==> src/rtl/pipe_skid_layer_pkg.sv <==
`default_nettype none
// ============================================================================
// Module   : pipe_skid_layer_pkg
// Brief    : Shared state encoding and stall-counter constants for the skid layer.
// Revision : 1.0
// ============================================================================
package pipe_skid_layer_pkg;

    typedef enum logic [1:0] {
        EMPTY = 2'b00,
        BUSY  = 2'b01,
        FULL  = 2'b10
    } skid_state_t;

    localparam int STALL_CNT_W = 16;
    localparam logic [STALL_CNT_W-1:0] STALL_CNT_MAX = 16'hFFFF;

endpackage
`default_nettype wire

==> src/rtl/pipe_skid_layer_reg_en.sv <==
`default_nettype none
// ============================================================================
// Module   : pipe_reg_en
// Brief    : WIDTH-bit data register with load enable and async active-low clear.
// Revision : 1.0
// ============================================================================
module pipe_reg_en #(
    parameter int WIDTH = 32
) (
    input  logic             clk,
    input  logic             rst_n,
    input  logic             load,
    input  logic [WIDTH-1:0] d,
    output logic [WIDTH-1:0] q
);

    logic [WIDTH-1:0] r_q;

    always_ff @(posedge clk or negedge rst_n) begin
        if (!rst_n) begin
            r_q <= '0;
        end else if (load) begin
            r_q <= d;
        end
    end

    assign q = r_q;

endmodule
`default_nettype wire

==> src/rtl/pipe_skid_layer.sv <==
`default_nettype none
// ============================================================================
// Module   : pipe_skid_layer
// Brief    : Elastic valid/ready pipeline stage (main + one-entry skid register).
//            Optional back-pressure counter enabled by SKID_STALL_CNT_EN.
// Revision : 1.0
// ============================================================================
module pipe_skid_layer
    import pipe_skid_layer_pkg::*;
#(
    parameter int WIDTH = 32
) (
    input  logic             clk,
    input  logic             rst_n,
    input  logic             in_valid,
    output logic             in_ready,
    input  logic [WIDTH-1:0] in_data,
    output logic             out_valid,
    input  logic             out_ready,
    output logic [WIDTH-1:0] out_data
`ifdef SKID_STALL_CNT_EN
    ,
    output logic [STALL_CNT_W-1:0] stall_cnt
`endif
);

    localparam logic [1:0] ST_EMPTY = EMPTY;
    localparam logic [1:0] ST_BUSY  = BUSY;
    localparam logic [1:0] ST_FULL  = FULL;

    logic [1:0]       r_state;
    logic [1:0]       w_next;
    logic             r_out_valid;
    logic             r_in_ready;
    logic             w_in_fire;
    logic             w_out_fire;
    logic             w_main_load;
    logic             w_skid_load;
    logic             w_main_from_skid;
    logic [WIDTH-1:0] w_main_d;
    logic [WIDTH-1:0] w_main_q;
    logic [WIDTH-1:0] w_skid_q;

    assign w_in_fire  = in_valid & r_in_ready;
    assign w_out_fire = r_out_valid & out_ready;

    always_comb begin
        w_next           = r_state;
        w_main_load      = 1'b0;
        w_skid_load      = 1'b0;
        w_main_from_skid = 1'b0;
        case (r_state)
            ST_EMPTY: begin
                if (w_in_fire) begin
                    w_main_load = 1'b1;
                    w_next      = ST_BUSY;
                end
            end
            ST_BUSY: begin
                if (w_in_fire && w_out_fire) begin
                    w_main_load = 1'b1;
                end else if (w_in_fire) begin
                    w_skid_load = 1'b1;
                    w_next      = ST_FULL;
                end else if (w_out_fire) begin
                    w_next      = ST_EMPTY;
                end
            end
            ST_FULL: begin
                // in_ready is low here, so upstream is ignored entirely
                if (w_out_fire) begin
                    w_main_load      = 1'b1;
                    w_main_from_skid = 1'b1;
                    w_next           = ST_BUSY;
                end
            end
            default: begin
                w_next = ST_EMPTY;
            end
        endcase
    end

    // Handshake flags are registered from the next state, keeping both
    // ready and valid free of combinational paths.
    always_ff @(posedge clk or negedge rst_n) begin
        if (!rst_n) begin
            r_state     <= ST_EMPTY;
            r_out_valid <= 1'b0;
            r_in_ready  <= 1'b1;
        end else begin
            r_state     <= w_next;
            r_out_valid <= (w_next != ST_EMPTY);
            r_in_ready  <= (w_next != ST_FULL);
        end
    end

    assign w_main_d = w_main_from_skid ? w_skid_q : in_data;

    pipe_reg_en #(.WIDTH(WIDTH)) u_main (
        .clk   (clk),
        .rst_n (rst_n),
        .load  (w_main_load),
        .d     (w_main_d),
        .q     (w_main_q)
    );

    pipe_reg_en #(.WIDTH(WIDTH)) u_skid (
        .clk   (clk),
        .rst_n (rst_n),
        .load  (w_skid_load),
        .d     (in_data),
        .q     (w_skid_q)
    );

    assign out_valid = r_out_valid;
    assign in_ready  = r_in_ready;
    assign out_data  = w_main_q;

`ifdef SKID_STALL_CNT_EN
    logic [STALL_CNT_W-1:0] r_stall_cnt;

    always_ff @(posedge clk or negedge rst_n) begin
        if (!rst_n) begin
            r_stall_cnt <= '0;
        end else if (r_out_valid && !out_ready && (r_stall_cnt != STALL_CNT_MAX)) begin
            r_stall_cnt <= r_stall_cnt + 1'b1;
        end
    end

    assign stall_cnt = r_stall_cnt;
`endif

endmodule
`default_nettype wire
==> config.mk <==
export PLATFORM = ihp-sg13g2
export DESIGN_NAME = pipe_skid_layer
export DESIGN_NICKNAME = d
export VERILOG_FILES = /design/src/rtl/pipe_skid_layer_pkg.sv /design/src/rtl/pipe_skid_layer_reg_en.sv /design/src/rtl/pipe_skid_layer.sv
export SDC_FILE = /design/constraint.sdc
export NUM_CORES = 1
export LEC_CHECK = 0
export BUFFER_PORTS_ARGS = -buffer_cell sg13g2_buf_1
export CAP_MARGIN = 40
export CORE_MARGIN = 18
export CORE_UTILIZATION = 55
export DETAILED_ROUTE_END_ITERATION = 6
export PLACE_DENSITY_LB_ADDON = 0.2
export RECOVER_POWER = 50
export SYNTH_ARGS = -nofsm -noshare
export SYNTH_HDL_FRONTEND = slang
export SYNTH_HIERARCHICAL = 1
export SYNTH_SLANG_ARGS = --single-unit
==> constraint.sdc <==
create_clock -name clk -period 1.4 [get_ports clk]
set_input_delay 0.07 -clock clk [delete_from_list [all_inputs] [get_ports clk]]
set_output_delay 0.07 -clock clk [all_outputs]
set_load 0.03 [all_outputs]
==> summary by stage, run 1 <==
Routing
Using the TritonRoute via totals, the vias-per-cell ratio works out to 5.60. The first-iteration detailed-routing DRC count is 85. The remaining design rule violation count is 0.

The length of routed Metal4 wiring is about 40 um. In this run the top signal layer used is Metal4. The first TritonRoute pass finished after 4 iterations. The antenna violation net count after detailed routing is 0. After detailed routing, the total wire length is about 9000 um. After detailed routing, the Metal3 layer carries 4220 um of wire. The detailed router placed around 1,900 vias in this run. The wire length per cell is around 26 um. The Metal2 routed wirelength after detailed routing is 4770 um.

STA
Counting I/O delays and the setup requirement, the final critical path takes 1.22 ns. For the pin with the worst max-slew slack, the measured transition is between 0.2 and 0.3 ns. Setup repair after global routing left no endpoint under its margin. The count of endpoints failing hold in the final timing report is 0.

Setup total negative slack on the finished layout was measured at 0 ns. In the finished design, the share of the clock period the worst path needs comes to between 80% and 90%. The final clock skew is between 0.002 and 0.0025 ns.

Setup violations remaining at the end of the flow were counted as 0. The highest clock rate is between 800 and 900 MHz. The count of final max-slew check failures is 0. In this run the tightest slew margin relative to its limit is around 90%. The worst path meets setup with between 0.15 and 0.2 ns of slack.

The number of max-fanout violations in the final report is 1.

Synth
The mean area per synthesized cell is between 20 and 30 sq um. In this run, distinct cell masters in the synthesized netlist total 20. The number of storage elements in the synthesis netlist is slightly below 70. The net count of the mapped netlist is ~230. The sequential share of the synthesized area is 58.4%. After synthesis, the share of cell area in mux cells is 30.7%.

The simple-gate share of the synthesized area is 2.48%. The number of standard cells after synthesis is 195. The number of synthesis warnings is 5.

The synthesized netlist devotes 0.667% of its cell area to compound gates. The dominant combinational cell family by area after synthesis is multiplexers. The synthesized netlist devotes 0% of its cell area to XOR and XNOR gates. The netlist area before placement is about 5700 sq um.

Placed design
In this run the tool buffered the top-level ports with a little under 70 buffer cells. The final RePlAce weighted congestion is between 0.5 and 0.6. The placement-stage cell area is between 6000 and 7000 sq um. The post-DP HPWL is roughly 6600 um. The pre-CTS setup slack is around 0.17 ns.

Status
The final reports fail on fanout limit. The run finished, with violations left.

Die
For this floorplan the total number of well-tap instances is 0. The full die area is 19,000 sq um. The floorplan has 26 rows.

The initial utilization of the core area, before any placement, comes to between 50% and 60%. 70 I/O pins were placed. The die boundary height is between 100 and 150 um. The core region is roughly 10000 sq um. The overall die width is roughly 140 um.

Global routing
The via count of the first global-routing pass is between 2,000 and 2,500. The overall fraction of global-route tracks in use is under 10%. The maximum number of pins on one net before global-route repair is 17. The number of antenna violations at the first check in global routing is 0. After global routing the overflow that remains totals 0. The global-route wire length before repair is approximately 14,000 um.

Setup path
Along the worst path, the maximum fanout reaches 7. The kind of capture point of the worst setup path is a flip-flop. The signal on the critical path passes through nor2b_1 -> nand3_1 -> nand2_1 -> buf_1 -> mux2_1. The worst setup path is launched from a flip-flop. The class of the most critical setup path is flip-flop to flip-flop. On the critical path, the stage with the largest delay is an instance of sg13g2_buf_1. The required time of the worst setup path is 1.61 ns. Counting cells, the worst reg-to-reg path comes to 5. The critical path arrival is around 1.4 ns.

On the worst path, the slowest cell contributes a delay of around 0.23 ns.

Power and ir drop
The total power divided by cell area is about 1100 nW/um^2. The analysis attributes to cell leakage a power of between 200 and 250 nW. The worst-case IR drop observed on VDD is between 8000 and 9000 uV.

Layout
The commonest non-fill, non-tap cell in the layout is sg13g2_buf_1. The net total in the final layout is roughly 370. The layout overhead on the synthesized area is 24.2%. Leaving out fill and tap cells, the most frequent cells in the layout are sg13g2_buf_1 (92), sg13g2_mux2_1 (90), sg13g2_dfrbpq_1 (68), sg13g2_dlygate4sd3_1 (32), sg13g2_buf_8 (21).

The cell area after layout is 7090 sq um. In the final layout, the share of cells above drive strength 1 is a little over a tenth. The total inserted antenna cells is 0.

CTS
The TritonCTS clock tree is built. Post-CTS repair changed the size of 0 cells. After clock tree synthesis, the flow added hold-fix buffers numbering 32. The cell at the root of the clock tree is sg13g2_buf_4. The buffer depth of the longest clock path is 2. The post-CTS setup buffer count is 0. Clock-pin slew was measured on the worst setup and hold paths at around 0.030 ns. At the later pin of the worst-skew pair, clock insertion delay measures 0.33 ns. The clock tree synthesis step divided the H-tree into 4 levels. Counting every sink on the clock net gives 68. Buffers inserted during clock tree synthesis total 17.

Worst hold path
The worst hold-check path type is input port to flip-flop. The instance count along the most critical hold path is 3.

Flow run
Max-cap violations in this run came to 0.
[path summary, 6_finish.rpt]
path,from,end,slack [ns]
setup reg to reg,in_ready$_DFF_PN1_,u_main/q[3]$_DFFE_PN0P_,0.18
hold reg to reg,u_main/q[4]$_DFFE_PN0P_,u_main/q[4]$_DFFE_PN0P_,0.32
setup / recovery,in_ready$_DFF_PN1_,u_main/q[3]$_DFFE_PN0P_,0.18
hold / removal,out_ready,in_ready$_DFF_PN1_,0.02
min in group asynchronous,rst_n,u_skid/q[31]$_DFFE_PN0P_,0.12
max in group asynchronous,rst_n,u_main/q[25]$_DFFE_PN0P_,0.98
[metal layers]
| metal | global-route usage (%) | up-vias |
|---|---|---|
| Metal1 | - | 1049 |
| Metal2 | 16.4 | 877 |
| Metal3 | 11.8 | 12 |
| Metal4 | 0 | 0 |
| Metal5 | 0 | - |
[synthesized netlist by cell type, drive strengths merged]
master | instances | area [sq um]
nand3 | 3 | 27.2
o21ai | 1 | 9.07
dfrbpq | 68 | 3330
buf | 11 | 434
mux2 | 96 | 1750
inv | 2 | 10.9
a21oi | 2 | 18.1
and4 | 1 | 16.3
nand2b | 2 | 23.6
and2 | 1 | 9.07
nand4 | 1 | 10.9
nor2 | 2 | 18.1
nor2b | 2 | 18.1
nand2 | 2 | 18.1
a22oi | 1 | 10.8
[area by class of cell]
class | instances | area [sq um]
multi-input combinational | 114 | 1930
inverter | 2 | 10.9
sequential | 68 | 3330
timing repair buffer | 133 | 1360
clock inverter | 12 | 65.3
clock buffer | 17 | 392
fill | 402 | 2870
[registers in the layout, indices dropped and copies added (netlist names)]
signal and count:
u_main/q 32, u_skid/q 32, r_state 2, in_ready 1, out_valid 1
[critical path: cells and delay by family (launching register included)]
family        cells  cell delay, ns
buf+inv           1            0.23
simple gates      3            0.48
mux               1            0.21
flops             1            0.18
[cell families after synthesis]
family / after synthesis
compound gates: 4
mux: 96
flops: 68
simple gates: 14
buf+inv: 13
[power breakdown]
group          switching [mW]  internal (mW)
Clock                   0.545          0.886
Combinational            1.01           1.14
Sequential              0.322           3.97
[through the flow]
| stage | hold slack [ns] | power (mW) | std cells | util [%] |
|---|---|---|---|---|
| after floorplan | 0.167 | 6.09 | 195 | - |
| after global placement | 0.274 | 6.39 | 285 | 61.4 |
| after detailed placement | 0.273 | 6.43 | 285 | 61.4 |
| after CTS | 0.0137 | 7.93 | 346 | 71.2 |
| after global routing | 0.0358 | 8.24 | 346 | 71.2 |
| final | 0.0245 | 7.86 | 346 | 71.2 |
(Power assumes the default switching activity.)
==> inputs of run 2 (changes only) <==
--- a/config.mk
+++ b/config.mk
@@ -6,12 +6,11 @@
 export NUM_CORES = 1
 export LEC_CHECK = 0
 export BUFFER_PORTS_ARGS = -buffer_cell sg13g2_buf_1
-export CAP_MARGIN = 40
 export CORE_MARGIN = 18
 export CORE_UTILIZATION = 55
 export DETAILED_ROUTE_END_ITERATION = 6
 export PLACE_DENSITY_LB_ADDON = 0.2
-export RECOVER_POWER = 50
+export RECOVER_POWER = 100
 export SYNTH_ARGS = -nofsm -noshare
 export SYNTH_HDL_FRONTEND = slang
 export SYNTH_HIERARCHICAL = 1
==> run 2 against run 1 <==
  * Global-route usage unchanged
  * Routed wire length increased by 0.24%
  * Critical endpoint is now u_skid/q[14]$_DFFE_PN0P_
  * First-iteration DRC count decreased by 9.4%
  * Largest power group unchanged
  * The run still ends with fanout limit unresolved
  * Clock power about the same
  * Maximum frequency decreased by 3.7%
  * Die area unchanged
  * Clock skew about the same
  * Critical path depth decreased by 1
==> summary by stage, run 2 (synthesis gave the netlist of run 1 again) <==
Placed design
The final RePlAce weighted congestion is around 0.5. Timing analysis after detailed placement gives a worst setup slack of 0.172 ns. The placement-stage cell area is just over 6000 sq um. The number of I/O port buffers is 69. The post-DP HPWL is around 6600 um.

Global routing
The maximum number of pins on one net before global-route repair is 17. The global-route wire length before repair is approximately 14,000 um. The number of antenna violations at the first check in global routing was 0. Global routing consumed, over all layers together, between 6 and 7% of the routing resources.

The total congestion overflow is 0. The via count of the first global-routing pass is between 2,000 and 2,500.

CTS
TritonCTS built the clock tree. Gates resized during post-CTS repair numbered 0. The clock tree synthesis step divided the H-tree into 4 levels.

The cell at the root of the clock tree is sg13g2_buf_4. No sink is reached through more buffers than the 2 on the longest clock path. The clock transition at the register clock pins on the worst setup and hold paths after CTS is around 0.030 ns.

Counting the buffers created by CTS gives 17. The total number of clock tree sinks is slightly below 70. For the worst-skew pair, the clock arrives at the later sink with an insertion delay of 0.33 ns.

Setup path
In this run the worst path has a maximum fanout of 8. Data on the critical path is required at its endpoint by around 1.6 ns. The critical path startpoint category is a flip-flop. The top cell family by delay on the critical path is simple AND/OR/NAND/NOR gates. The end of the worst register-to-register path is u_skid/q[14]$_DFFE_PN0P_. The critical path arrival is about 1.5 ns. The worst setup slack for register-to-register paths is approximately 0.13 ns.

The worst setup path is captured at a flip-flop. The peak per-stage delay on the critical path is 0.32 ns. The worst register-to-register path begins at in_ready$_DFF_PN1_.

The number of buffers and inverters on the critical path is 1. The class of the most critical setup path is flip-flop to flip-flop. The critical path goes through nor2b_1 -> and4_1 -> buf_1 -> mux2_1. The slowest cell on the critical path is sg13g2_and4_1. The length in cells of the worst reg-to-reg path is 4.

Routing
Once detail routing completed, the nets flagged for antenna violations numbered 0. Detailed routing inserted a total of 1,936 vias. After detailed routing, the average wire length per cell comes to between 20 and 30 um.

The first-iteration detailed-routing DRC count is between 70 and 80. For this block, the routed nets add up to 9060 um of wire. For this run, the detailed router's first-pass iteration total came to 4. For this run, design rule violations remaining after detail routing come to 0. After detailed routing, the number of vias per cell comes to 5.60.

Die
The overall die width is ~140 um. Pin placement for this block handled 70 I/O pins. The number of tap cells added at floorplan is 0. The die boundary height is 138 um. The placement row count is 26. The starting density of the core is 57.3%.

The total area inside the core boundary comes to 9950 sq um. The die covers approximately 19,000 sq um.

STA
The minimum clock period is 1.27 ns. The worst pin sits at a relative slew slack of 89.7%. The number of max-fanout violations in the final report is 1. Setup repair after global routing left no endpoint under its margin.

The smallest hold slack is 0.0246 ns. Between clock sinks in the finished design, the worst skew comes to between 0.002 and 0.0025 ns. The count of final max-slew check failures is 0. The slew at the pin closest to its max-slew limit is 0.259 ns. The final number of setup-violating endpoints is 0.

In the finished design, the share of the clock period the worst path needs comes to about nine tenths. The count of endpoints failing hold in the final timing report is 0. The highest clock rate is approximately 790 MHz. The post-route setup TNS is 0 ns. Across all setup checks in the final design, the least slack found is between 0.1 and 0.15 ns.

Power and ir drop
The worst-case IR drop observed on VDD is around 7600 uV. The leakage power summed over all cells is 244 nW. In this run the power density over the cells is around 1100 nW/um^2.

Layout
Once layout is complete, the utilization of the core stands at 70.9%. Leaving out fill and tap cells, the most frequent cells in the layout are sg13g2_buf_1 (95), sg13g2_mux2_1 (90), sg13g2_dfrbpq_1 (68), sg13g2_dlygate4sd3_1 (32), sg13g2_buf_8 (20). For this run, the post-layout net count is between 300 and 400. Of the cells placed in the final design, the portion with a size suffix greater than 1 is 8.96%. The layout overhead on the synthesized area is 23.6%. The commonest non-fill, non-tap cell in the layout is sg13g2_buf_1. After routing the design area is between 7000 and 8000 sq um. The total inserted antenna cells is 0.

Worst hold path
The path with the worst hold slack has its endpoint at in_ready$_DFF_PN1_. The path class of the tightest hold or removal check is input port to flip-flop. The launch instance of the worst min-delay path is out_ready. The instance count along the most critical hold path is 3.

Status
The run finished, with violations left. The final reports fail on fanout limit.

Flow run
The number of max-capacitance violations reported is 0.
-- run 2: repair_timing --
item                      CTS  global route
hold buffers               32             0
setup buffers               0             0
hold endpoints to repair   32             0
-- run 2: final cells by class --
cell class | instances | area (sq um)
Sequential cell | 68 | 3330
Fill cell | 408 | 2900
Inverter | 2 | 10.9
Timing Repair Buffer | 133 | 1330
Clock inverter | 12 | 65.3
Clock buffer | 17 | 392
Multi-Input combinational cell | 114 | 1930
-- run 2: through the flow --
step | instances | total power [mW]
global placement | 285 | 6.39
detailed placement | 285 | 6.43
global route | 346 | 8.21
floorplan | 195 | 6.09
finish | 346 | 7.84
CTS | 346 | 7.93
-- run 2: metal layers --
layer	wire [um]	global-route usage, %	part of all wire, %	up-vias
Metal5	0	0	0	-
Metal2	4800	16.4	53	876
Metal4	31	0	0.34	0
Metal3	4230	11.8	47	10
Metal1	-	-	-	1050
-- run 2: power breakdown --
part	switching, mW	internal (mW)	total [mW]
sequential	0.322	3.97	4.29
clock	0.545	0.886	1.43
combinational	1.00	1.11	2.12
total	1.87	5.96	7.84
-- run 2: worst max-delay path by stage --
stage	startpoint	slack, ns	endpoint	cells past startpoint
global placement	in_ready$_DFF_PN1_	0.19	u_main/q[8]$_DFFE_PN0P_	5
detailed placement	in_ready$_DFF_PN1_	0.17	u_main/q[3]$_DFFE_PN0P_	5
global route	in_ready$_DFF_PN1_	0.04	u_skid/q[15]$_DFFE_PN0P_	4
CTS	in_ready$_DFF_PN1_	0.16	u_main/q[3]$_DFFE_PN0P_	5
finish	in_ready$_DFF_PN1_	0.13	u_skid/q[14]$_DFFE_PN0P_	4
floorplan	out_valid$_DFF_PN0_	0.34	u_main/q[29]$_DFFE_PN0P_	5
-- run 2: worst register-to-register path, stage by stage, from the launching register on --
cell and delay (ns):
sg13g2_dfrbpq_1 0.18, sg13g2_nor2b_1 0.15, sg13g2_and4_1 0.32, sg13g2_buf_1 0.28, sg13g2_mux2_1 0.22
